**config.mk**
```make
export PLATFORM = ihp-sg13g2
export DESIGN_NAME = mux_arbiter
export DESIGN_NICKNAME = d
export VERILOG_FILES = /design/src/rtl/mux_arbiter.sv
export SDC_FILE = /design/constraint.sdc
export NUM_CORES = 1
export LEC_CHECK = 0
export BUFFER_PORTS_ARGS = -buffer_cell sg13g2_buf_2
export CAP_MARGIN = 20
export CORE_AREA = 20 20 83 86
export DETAILED_ROUTE_END_ITERATION = 12
export DIE_AREA = 0 0 103 106
export SYNTH_ARGS = -nofsm -noshare
export SYNTH_HDL_FRONTEND = slang
export SYNTH_SLANG_ARGS = --single-unit
```
**constraint.sdc**
```tcl
create_clock -name clk -period 1.06 [get_ports clk]
set_clock_uncertainty 0.1 [all_clocks]
set_input_delay 0.159 -clock clk [delete_from_list [all_inputs] [get_ports clk]]
set_output_delay 0.159 -clock clk [all_outputs]
set_load 0.005 [all_outputs]
```
**src/rtl/mux_arbiter.sv**
```systemverilog
// Two-requester round-robin arbiter that drives a shared bus through a 2:1 mux.
// The mux select (grant_b) and out_valid are decoded from the state register
// only, so neither depends combinationally on req_* or out_ready. The acks are
// the only outputs that combine state with out_ready.
//
// state | meaning
// ------+----------------------------------------------------------------
// IDLE  | no grant; bus idle, mux parked on the A path
// GNT_A | A path on the bus, waiting for out_ready to transfer A's word
// GNT_B | B path on the bus, waiting for out_ready to transfer B's word
//
// last  | most recently served requester (0 = A, 1 = B); resets to B so
//       | that A wins the first contested grant after reset.

module mux_arbiter #(
    parameter int WIDTH = 8
) (
    input  logic             clk,
    input  logic             rst_n,

    input  logic             req_a,
    input  logic [WIDTH-1:0] data_a,
    output logic             ack_a,

    input  logic             req_b,
    input  logic [WIDTH-1:0] data_b,
    output logic             ack_b,

    output logic             out_valid,
    input  logic             out_ready,
    output logic [WIDTH-1:0] out_data,
    output logic             grant_b
);

    typedef enum logic [1:0] {
        IDLE  = 2'd0,
        GNT_A = 2'd1,
        GNT_B = 2'd2
    } state_t;

    localparam logic LAST_A = 1'b0;
    localparam logic LAST_B = 1'b1;

    state_t state;
    logic   last;

    // Grant FSM and round-robin pointer; transfer takes priority over a
    // dropped request so a cycle that raised ack always updates last.
    always_ff @(posedge clk or negedge rst_n) begin
        if (!rst_n) begin
            state <= IDLE;
            last  <= LAST_B;
        end else begin
            case (state)
                IDLE: begin
                    if (req_a && req_b) begin
                        state <= (last == LAST_B) ? GNT_A : GNT_B;
                    end else if (req_a) begin
                        state <= GNT_A;
                    end else if (req_b) begin
                        state <= GNT_B;
                    end else begin
                        state <= IDLE;
                    end
                end

                GNT_A: begin
                    if (out_ready) begin
                        last <= LAST_A;
                        if (req_b) begin
                            state <= GNT_B;
                        end else if (req_a) begin
                            state <= GNT_A;
                        end else begin
                            state <= IDLE;
                        end
                    end else if (!req_a) begin
                        // Requester withdrew before transfer: abandon, keep last.
                        state <= IDLE;
                    end else begin
                        state <= GNT_A;
                    end
                end

                GNT_B: begin
                    if (out_ready) begin
                        last <= LAST_B;
                        if (req_a) begin
                            state <= GNT_A;
                        end else if (req_b) begin
                            state <= GNT_B;
                        end else begin
                            state <= IDLE;
                        end
                    end else if (!req_b) begin
                        state <= IDLE;
                    end else begin
                        state <= GNT_B;
                    end
                end

                default: begin
                    state <= IDLE;
                end
            endcase
        end
    end

    // Select and valid come straight from the state register.
    assign grant_b   = (state == GNT_B);
    assign out_valid = (state == GNT_A) || (state == GNT_B);

    // Datapath mux; in IDLE the select is 0 so the bus mirrors data_a.
    assign out_data  = grant_b ? data_b : data_a;

    // Acks mark the transfer cycle of the granted path; states are exclusive.
    assign ack_a     = (state == GNT_A) && out_ready;
    assign ack_b     = (state == GNT_B) && out_ready;

endmodule
```
==> out/metrics.sh, run 1 <==
CTS-HOLD-FIX-BUFFERS=0
ENDPOINT_TYPE_OF_THE_WORST_SETUP_PATH='output pin'
POWER.SEQUENTIAL.FRACTION_PCT=33.6
DRT_WL_TOTAL_MM=1.89
HTREE_LEVELS=1
CRITPATHKIND='reg -> out'
AREA.SEQUENTIAL_UM2=147
POWER_REPORT.INTERNAL_TOTAL_mW=0.472
SYNTH_AREA_PER_CELL_UM2=15.4
WORSTPATHREQUIRED_NS=0.80
GRT_START_MAX_NET_PINS=8
DP_HPWL_MM=1.70
FLOORPLAN.DIE_AREA_UM2=10900
GRT_USE_METAL4_PCT=0
RUN_STATUS='finished clean'
DIE_W_UM=103
GR-USAGE-METAL2_PCT=7.45
VIA_COUNT_OF_THE_FIRST_GLOBAL_ROUTING_PASS=375
SYNTHESIS.AREA_UM2=555
TIMING.MAX_CAP.VIOLATIONS=0
CLKSINKCOUNT=3
WORST-SLEW-PIN-TRANSITION_NS=0.146
METAL3_USAGE_PCT=3.03
HOLDWS_NS=0.0995
DRT_FIRST_PASS_ITERS=2
TAP_CELLS=0
FMAX_MHz=999
ANTENNA_DIODE_COUNT=0
MOST-COMMON-LAYOUT-CELLS='buf_2 (35), mux2_1 (8), inv_1 (5), o21ai_1 (4)'
POWER_PER_CELL_AREA_nW_PER_UM2=732
TIMING.SETUP.TNS_NS=0
GRT_FIRST_PASS_WIRELENGTH_MM=2.71
WORSTPATHARRIVAL_NS=0.74
POWER.SWITCHING_mW=0.180
SYNTH_NETS=57
INITIAL_UTILIZATION_PCT=14.7
METAL4_LENGTH_UM=0
POST-PLACE-CELLS=69
NETSWITCHINGFRACTION_PCT=27.6
POST-ROUTE-PERIOD-UTIL_PCT=94.4
DRT-METAL2-WL_MM=1.14
HOLD_PATH_CLASS='in -> reg'
HIGHEST_FANOUT_SEEN_ON_THE_CRITICAL_PATH=3
NETLIST_INSTANCES=36
ROUTE.DETAILED.WL_PER_INST_UM=25.2
SYNTH_SEQ_CELLS=3
TIMING.MAX_SLEW.REL_SLACK_PCT=94.2
MULTIINPUTGATEAREA_UM2=339
FLOORPLAN.IO_PINS=33
DRV_FANOUT=0
PORT-BUFFER-COUNT=32
METAL3WIRELENGTH_UM=757
RSZ0062_AT_GRT='no'
FLOORPLAN.ROWS=16
LAYOUT-DRIVE-GT1-SHARE_PCT=52.0
VDD_DROP_MAX_mV=1.44
FINALWEIGHTEDCONGESTION=0.542
FILLCELLCOUNT=276
CLOCK_SHARE_OF_POWER_PCT=14.0
GRT_USE_TOTAL_PCT=2.45
DRV_SLEW=0
MAX-CLOCK-PATH-BUFFERS=2
FP.COREAREA_UM2=3770
YS_SEQ_AREA_SHARE_PCT=26.5
CLK_TRANSITION_REPORTED_PATHS_NS=0.03
INSTANCES_NO_FILL=75
ANTENNA_FOUND_INITIAL=0
GRT_BUSIEST_LAYER='Metal2'
TIMING_HOLD_VIOLATIONS_FINAL=0
FINALWORSTPATHREQUIREDPERIOD_NS=1.00
DIE_H_UM=106
CLK_ROOT_BUFFER_CELL='buf_2'
DRC=0
WORSTSKEWPAIRLATENCY_NS=0.13
FIRST_ITER_VIOLATIONS=14
ROUTED-VIA-COUNT=339
AREA.GROWTH.SYNTH_TO_FINAL_PCT=60.5
OVERFLOW=0
YS.WARNINGS.COUNT=1
FINAL_SETUP_VIOLATION_COUNT=0
STARTPOINT_TYPE='flip-flop'
FINAL_COMMON_CELL='buf_2'
COMBINATIONALPOWERSHARE_PCT=52.5
NUMBER_OF_DISTINCT_LIBRARY_CELLS_AFTER_SYNTHESIS=14
POWER_LEAKAGE_nW=184
ANT_NETS=0
CTS-BUFFERS-INSERTED=3
POST_DRT_VIA_CELL_RATIO=4.52
TRITONCTS='built'
FINAL_NET_COUNT=97
## synth_stat cells (all sizes together)
cell type  count  area (um2)
buf            2        47.2
nor2b          2        18.1
a21o           1        12.7
nor2           2        14.5
and2           2        18.1
inv            4        21.8
a21oi          2        18.1
mux2           9         165
nand2b         4        41.7
dfrbpq         3         147
xor2           1        14.5
o21ai          4        36.3
## what timing repair did
| action | in CTS | in global routing |
|---|---|---|
| setup buffers | 2 | 0 |
| gates resized for setup | 1 | 0 |
| setup endpoints to repair | 1 | 0 |
## state kept, by name (all words and copies together) (netlist names)
name   flops
last       1
state      2
## worst paths after layout
kind / slack (ns) / end / from / depth (start not counted)
setup / recovery: 0.06 / out_data[1] / state[0]$_DFF_PN0_ / 4
hold / removal: 0.1 / state[1]$_DFF_PN0_ / req_b / 3
setup reg to reg: 0.20 / state[1]$_DFF_PN0_ / state[0]$_DFF_PN0_ / 4
hold reg to reg: 0.23 / last$_DFFE_PN1P_ / last$_DFFE_PN1P_ / 2
max in group asynchronous: 0.73 / last$_DFFE_PN1P_ / rst_n / 1
min in group asynchronous: 0.11 / state[0]$_DFF_PN0_ / rst_n / 1
## worst max-delay path, stage by stage (launching register included)
cell and delay [ns]:
dfrbpq_1 0.17, nand2b_2 0.10, buf_4 0.10, mux2_1 0.15, buf_2 0.08
## stage by stage
step	setup WS [ns]	utilization [%]	area, um2	total power, mW
5_1_grt	0.00136	23.6	891	0.696
2_1_floorplan	0.222	-	555	0.441
4_1_cts	0.0515	23.6	891	0.660
3_5_place_dp	0.143	21.9	827	0.540
3_3_place_gp	0.165	21.9	827	0.532
6_report	0.0591	23.6	891	0.652
## layout make-up
type	instances	area share, %
Clock inverter	1	0.611
Inverter	4	2.44
Timing Repair Buffer	37	39.3
Sequential cell	3	16.5
Clock buffer	3	3.05
Multi-Input combinational cell	27	38.1
## power groups by stage
stage	logic, mW	clock network [mW]	registers [mW]
after floorplan	0.217	0	0.224
after global placement	0.312	0	0.220
after detailed placement	0.319	0	0.221
after CTS	0.347	0.0939	0.220
after global routing	0.374	0.0993	0.223
final	0.342	0.0910	0.219
## cells by family (layout without fill, tap and decap cells)
family	Yosys count	count (layout)	share of synthesized area [%]
flops	3	3	26.5
compound gates	7	7	12.1
simple gates	10	10	16.7
xor+xnor	1	1	2.61
mux	9	9	29.7
buf+inv	6	45	12.4
## per-layer routing
metal   vias to the layer above  part of all wire, %
Metal5                        -                    0
Metal3                        0                   40
Metal2                      140                   60
Metal1                      199                    -
Metal4                        0                    0
No activity file was read; power rests on OpenSTA's default activity.
==> inputs of run 2 (changes only) <==
CELL_PAD_IN_SITES_DETAIL_PLACEMENT = 1   (was unset)
CELL_PAD_IN_SITES_GLOBAL_PLACEMENT = 1   (was unset)
PLACE_DENSITY_LB_ADDON = 0.1   (was unset)
==> out/metrics.sh, run 2 (synthesized netlist as in run 1, its figures left out) <==
CRITPATHCAPTURE='out_data[6]'
GRT_BUSIEST_LAYER='Metal2'
COMBINATIONALPOWERSHARE_PCT=52.2  # -0.3 points
ROUTED-VIA-COUNT=335  # -1.2%
CLKSINKCOUNT=3  # unchanged
POWER_REPORT.INTERNAL_TOTAL_mW=0.469  # -0.57%
ROUTE.DETAILED.WL_PER_INST_UM=27.0  # +7.0%
POSTLAYOUTCOREUTIL_PCT=23.4  # -0.19 points
WORST-SLEW-PIN-TRANSITION_NS=0.145  # -0.000377 ns
HOLD_PATH_CLASS='in -> reg'
GRT_FIRST_PASS_WIRELENGTH_MM=2.87  # +5.8%
FIN_WS_NS=0.0540  # -0.00514 ns
CRIT_CHAIN='nand2b_2, buf_4, mux2_1, buf_2'
HIGHEST_DELAY_CELL_ALONG_THE_CRITICAL_PATH='dfrbpq_1'
METAL4_LENGTH_UM=0  # unchanged
METAL3_USAGE_PCT=4.94  # +1.9 points
DRT-METAL2-WL_UM=814  # -28%
VIA_COUNT_OF_THE_FIRST_GLOBAL_ROUTING_PASS=406  # +8.3%
REGMOSTFLOPS='state'
NETSWITCHINGFRACTION_PCT=27.9  # +0.38 points
DRV_SLEW=0  # unchanged
REG_TOP3='state: 2 flops, last: 1 flops'
ANTENNA_FOUND_INITIAL=0  # unchanged
DRV_FANOUT=0  # unchanged
LARGEST_REG_FLOPS=2  # unchanged
GRT_USE_METAL4_PCT=0  # unchanged
R2R-START='state[0]$_DFF_PN0_'
FLOORPLAN.ROWS=16  # unchanged
ANT_NETS=0  # unchanged
WORSTPATHARRIVAL_NS=0.75  # about the same
TRITONCTS='built'
POST-PLACE-CELLS=69  # unchanged
FLOORPLAN.DIE_AREA_UM2=10900  # unchanged
DIE_H_UM=106  # unchanged
DP_SLACK_NS=0.147  # +0.00332 ns
DRC=0  # unchanged
TIMING.MAX_CAP.VIOLATIONS=0  # unchanged
CRITPATHKIND='reg -> out'
FINALWORSTPATHREQUIREDPERIOD_NS=1.01  # +0.00514 ns
TAP_CELLS=0  # unchanged
DRT_FIRST_PASS_ITERS=2  # unchanged
FINALWEIGHTEDCONGESTION=0.583  # +7.7%
INSTANCES_NO_FILL=74  # -1.3%
MULTIINPUTGATEAREA_UM2=339  # unchanged
TIMING.MAX_SLEW.REL_SLACK_PCT=94.2  # about the same
CRITPATHLAUNCH='state[0]$_DFF_PN0_'
FLOORPLAN.IO_PINS=33  # unchanged
FINAL_NET_COUNT=96  # -1.0%
WORSTPATHREQUIRED_NS=0.80  # about the same
CLK_TRANSITION_REPORTED_PATHS_NS=0.03  # about the same
PORT-BUFFER-COUNT=32  # unchanged
DIE_W_UM=103  # unchanged
AREA.GROWTH.SYNTH_TO_FINAL_PCT=59.2
FILLCELLCOUNT=298  # +8.0%
POWER.SEQUENTIAL.FRACTION_PCT=33.5  # about the same
DRT_WL_TOTAL_MM=2.00  # +5.6%
VDD_DROP_MAX_mV=3.07  # +110%
LAYOUT-DRIVE-GT1-SHARE_PCT=52.7  # +0.70 points
RUN_STATUS='finished clean'
CLOCK_SHARE_OF_POWER_PCT=14.3  # +0.3 points
CPLARGESTDELAYFAMILY='buffers and inverters'
AREA.SEQUENTIAL_UM2=147  # unchanged
FINAL_COMMON_CELL='buf_2'
FP.COREAREA_UM2=3770  # unchanged
REGTOREGSETUPSLACK_NS=0.21  # about the same
CLK_ROOT_BUFFER_CELL='buf_2'
WORST-PATH-STAGES=4  # unchanged
OVERFLOW=0  # unchanged
POWER.SWITCHING_mW=0.182  # +1.3%
POST-ROUTE-PERIOD-UTIL_PCT=94.9  # +0.48 points
GRT_START_MAX_NET_PINS=8  # unchanged
WORSTSKEWPAIRLATENCY_NS=0.13  # about the same
HIGHEST_FANOUT_SEEN_ON_THE_CRITICAL_PATH=4  # +1
WORST_PATH_LARGEST_CELL_DELAY_NS=0.17  # about the same
HOLDWS_NS=0.0872  # -0.0123 ns
FMAX_MHz=994  # -0.51%
POST_DRT_VIA_CELL_RATIO=4.53  # +0.16%
MOST-COMMON-LAYOUT-CELLS='buf_2 (35), mux2_1 (8), inv_1 (5), o21ai_1 (4)'
STARTPOINT_TYPE='flip-flop'
ANTENNA_DIODE_COUNT=0  # unchanged
METAL3WIRELENGTH_MM=1.18  # +56%
POWER_PER_CELL_AREA_nW_PER_UM2=737  # +0.77%
TIMING_HOLD_VIOLATIONS_FINAL=0  # unchanged
ENDPOINT_TYPE_OF_THE_WORST_SETUP_PATH='output pin'
CRIT_BUF_INV=2  # unchanged
GRT_USE_TOTAL_PCT=2.61  # +0.16 points
MAX-CLOCK-PATH-BUFFERS=2  # unchanged
RR_WORST_DEPTH=4  # unchanged
GR-USAGE-METAL2_PCT=5.56  # -1.9 points
INITIAL_UTILIZATION_PCT=14.7  # unchanged
R2R-END='state[1]$_DFF_PN0_'
POWER_LEAKAGE_nW=178  # -3.3%
FIRST_ITER_VIOLATIONS=3  # -11
CTS-BUFFERS-INSERTED=3  # unchanged
HTREE_LEVELS=1  # unchanged
FINAL_SETUP_VIOLATION_COUNT=0  # unchanged
==> run 2: worst min-delay path by stage <==
| stage | to | from | slack (ns) | cells past startpoint |
|---|---|---|---|---|
| 5_1_grt | state[1]$_DFF_PN0_ | req_b | 0.1 | 3 |
| 4_1_cts | state[1]$_DFF_PN0_ | req_b | 0.09 | 3 |
| 2_1_floorplan | state[1]$_DFF_PN0_ | req_b | 0.15 | 2 |
| 3_3_place_gp | last$_DFFE_PN1P_ | last$_DFFE_PN1P_ | 0.23 | 2 |
| 6_report | state[1]$_DFF_PN0_ | req_b | 0.09 | 3 |
| 3_5_place_dp | last$_DFFE_PN1P_ | last$_DFFE_PN1P_ | 0.23 | 2 |
==> run 2: cell type report <==
| class | instances | share of cell area [%] |
|---|---|---|
| Clock inverter | 1 | 0.616 |
| Clock buffer | 3 | 3.08 |
| Inverter | 4 | 2.46 |
| Sequential cell | 3 | 16.6 |
| Timing Repair Buffer | 36 | 38.8 |
| Multi-Input combinational cell | 27 | 38.4 |
==> run 2: timing repair <==
action / 4_1_cts / 5_1_grt
gates resized for setup: 1 / 0
setup buffers: 0 / 1
gates cloned: 0 / 0
hold buffers: 0 / 0
setup endpoints to repair: 5 / 5
==> run 2: metal layers <==
layer	vias up	share of wire [%]
Metal3	0	59
Metal2	137	41
Metal1	198	-
Metal5	-	0
Metal4	0	0
==> run 2: power groups by stage <==
stage                     clock network, mW  logic (mW)  registers (mW)
final                                0.0929       0.340           0.219
after global routing                  0.102       0.373           0.224
after detailed placement                  0       0.327           0.221
after floorplan                           0       0.217           0.224
after CTS                            0.0944       0.339           0.220
after global placement                    0       0.333           0.222
==> run 2: worst register-to-register path: stages (launching register included) <==
cell and delay (ns):
dfrbpq_1 0.17, buf_1 0.15, mux2_2 0.21, nand2b_1 0.04, a21oi_1 0.06
==> run 2: per-stage QoR <==
step	instance area [um2]	power, mW	TNS, ns
detailed placement	827	0.549	0
finish	884	0.652	0
global placement	827	0.555	0
global route	884	0.698	-0.000528
floorplan	555	0.441	0
CTS	869	0.653	0
==> inputs of run 3 (changes only) <==
SETUP_SLACK_MARGIN = 0.5   (was unset)
==> out/metrics.sh, run 3 (synthesized netlist as in run 1, its figures left out) <==
RUN_STATUS='finished clean'
GRT_USE_METAL4_PCT=0  # unchanged
MOST-COMMON-LAYOUT-CELLS='buf_2 (36), mux2_1 (8), buf_8 (5)'
MAX-CLOCK-PATH-BUFFERS=2  # unchanged
FIRST_ITER_VIOLATIONS=10  # +7
DRV_FANOUT=0  # unchanged
TRITONCTS='built'
ANTENNA_FOUND_INITIAL=0  # unchanged
DRC=0  # unchanged
ANT_NETS=0  # unchanged
GRT_START_MAX_NET_PINS=8  # unchanged
TIMING_HOLD_VIOLATIONS_FINAL=0  # unchanged
REGMOSTFLOPS='state'
LAYOUT-DRIVE-GT1-SHARE_PCT=60.0  # +7.3 points
WORSTPATHARRIVAL_NS=0.76  # about the same
METAL3_USAGE_PCT=3.59  # -1.3 points
CLKSINKCOUNT=3  # unchanged
AREA.GROWTH.SYNTH_TO_FINAL_PCT=81.4
HOLD_PATH_CLASS='in -> reg'
HIGHEST_FANOUT_SEEN_ON_THE_CRITICAL_PATH=3  # -1
TAP_CELLS=0  # unchanged
GR-USAGE-METAL2_PCT=9.10  # +3.5 points
DP_HPWL_MM=1.90
FINAL_NET_COUNT=102  # +6.3%
RSZ0062_AT_GRT='yes'
TIMING.MAX_SLEW.REL_SLACK_PCT=96.1  # +1.9 points
POWER_LEAKAGE_nW=171  # -4.3%
OVERFLOW=0  # unchanged
DRT_WL_TOTAL_MM=2.29  # +15%
HTREE_LEVELS=1  # unchanged
GRT_USE_TOTAL_PCT=2.96  # +0.35 points
FINALWEIGHTEDCONGESTION=0.477  # -18%
FMAX_MHz=985  # -0.88%
PORT-BUFFER-COUNT=32  # unchanged
FILLCELLCOUNT=300  # +0.67%
FLOORPLAN.DIE_AREA_UM2=10900  # unchanged
ANTENNA_DIODE_COUNT=0  # unchanged
POST-ROUTE-PERIOD-UTIL_PCT=95.8  # +0.85 points
INITIAL_UTILIZATION_PCT=14.7  # unchanged
DRV_SLEW=0  # unchanged
FLOORPLAN.ROWS=16  # unchanged
TIMING.SETUP.TNS_NS=0  # unchanged
FLOORPLAN.IO_PINS=33  # unchanged
POWER_PER_CELL_AREA_nW_PER_UM2=761  # +3.2%
DIE_H_UM=106  # unchanged
DIE_W_UM=103  # unchanged
CLK_ROOT_BUFFER_CELL='buf_2'
STARTPOINT_TYPE='flip-flop'
FINALWORSTPATHREQUIREDPERIOD_NS=1.02  # +0.00897 ns
DRT_FIRST_PASS_ITERS=4  # +2
ROUTE.DETAILED.WL_PER_INST_UM=28.6  # +6.1%
CTS-HOLD-FIX-BUFFERS=0  # unchanged
TIMING.MAX_CAP.VIOLATIONS=0  # unchanged
GRT_BUSIEST_LAYER='Metal2'
INSTANCES_NO_FILL=80  # +8.1%
REG_TOP3='state: 2 flops, last: 1 flops'
VDD_DROP_MAX_mV=3.57  # +16%
FP.COREAREA_UM2=3770  # unchanged
WORSTPATHREQUIRED_NS=0.80  # about the same
LARGEST_REG_FLOPS=2  # unchanged
GRT_FIRST_PASS_WIRELENGTH_MM=3.15  # +10%
POST_DRT_VIA_CELL_RATIO=4.76  # +5.2%
ROUTED-VIA-COUNT=381  # +14%
VIA_COUNT_OF_THE_FIRST_GLOBAL_ROUTING_PASS=403  # -0.74%
ENDPOINT_TYPE_OF_THE_WORST_SETUP_PATH='output pin'
CRITPATHKIND='reg -> out'
FINAL_COMMON_CELL='buf_2'
CTS-BUFFERS-INSERTED=3  # unchanged
POST-PLACE-CELLS=68  # -1.4%
WORSTSKEWPAIRLATENCY_NS=0.13  # about the same
WORST-SLEW-PIN-TRANSITION_NS=0.0982  # -0.0471 ns
CLK_TRANSITION_REPORTED_PATHS_NS=0.03  # about the same
FINAL_SETUP_VIOLATION_COUNT=0  # unchanged
-- run 3: path summary, 6_finish.rpt --
check | from | to | slack (ns) | cells after the start
setup / recovery | state[0]$_DFF_PN0_ | out_data[4] | 0.04 | 4
hold / removal | req_b | state[1]$_DFF_PN0_ | 0.09 | 3
setup reg to reg | state[0]$_DFF_PN0_ | state[1]$_DFF_PN0_ | 0.23 | 5
hold reg to reg | last$_DFFE_PN1P_ | last$_DFFE_PN1P_ | 0.23 | 2
max in group asynchronous | rst_n | last$_DFFE_PN1P_ | 0.73 | 1
min in group asynchronous | rst_n | state[1]$_DFF_PN0_ | 0.11 | 1
-- run 3: cell type report --
type	instances	area [um2]	share of cell area, %
Timing Repair Buffer	42	446	44.3
Multi-Input combinational cell	27	352	35.0
Clock inverter	1	5.44	0.541
Clock buffer	3	27.2	2.70
Inverter	4	27.2	2.70
Sequential cell	3	149	14.8
-- run 3: where the power goes --
group	total (mW)	internal (mW)	switching [mW]
registers	0.222	0.205	0.0170
logic	0.451	0.287	0.164
clock network	0.0935	0.0579	0.0354
-- run 3: metrics by stage --
stage	utilization (%)	setup slack [ns]	total power [mW]	instance area, um2	hold WS (ns)
after floorplan	-	0.226	0.444	557	0.150
after global placement	21.6	0.0907	0.552	816	0.236
after detailed placement	21.6	0.0973	0.543	816	0.230
after CTS	24.5	0.0465	0.703	925	0.0847
after global routing	26.7	-0.00627	0.817	1010	0.0959
final	26.7	0.0450	0.766	1010	0.0940
-- run 3: layer usage --
metal	vias to the layer above	routed length, um
Metal1	209	-
Metal2	170	1600
Metal3	2	648
Metal4	0	41
Metal5	-	0
-- run 3: timing repair --
| action | 4_1_cts | 5_1_grt |
|---|---|---|
| pin swaps | 1 | 2 |
| setup endpoints to repair | 15 | 15 |
| setup buffers | 4 | 4 |
| gates resized for setup | 9 | 8 |
-- run 3: critical path, cell delays in order (launching register included) --
cell and delay [ns]:
dfrbpq_1 0.17, nand2b_2 0.13, buf_2 0.10, mux2_1 0.14
buf_2 0.09
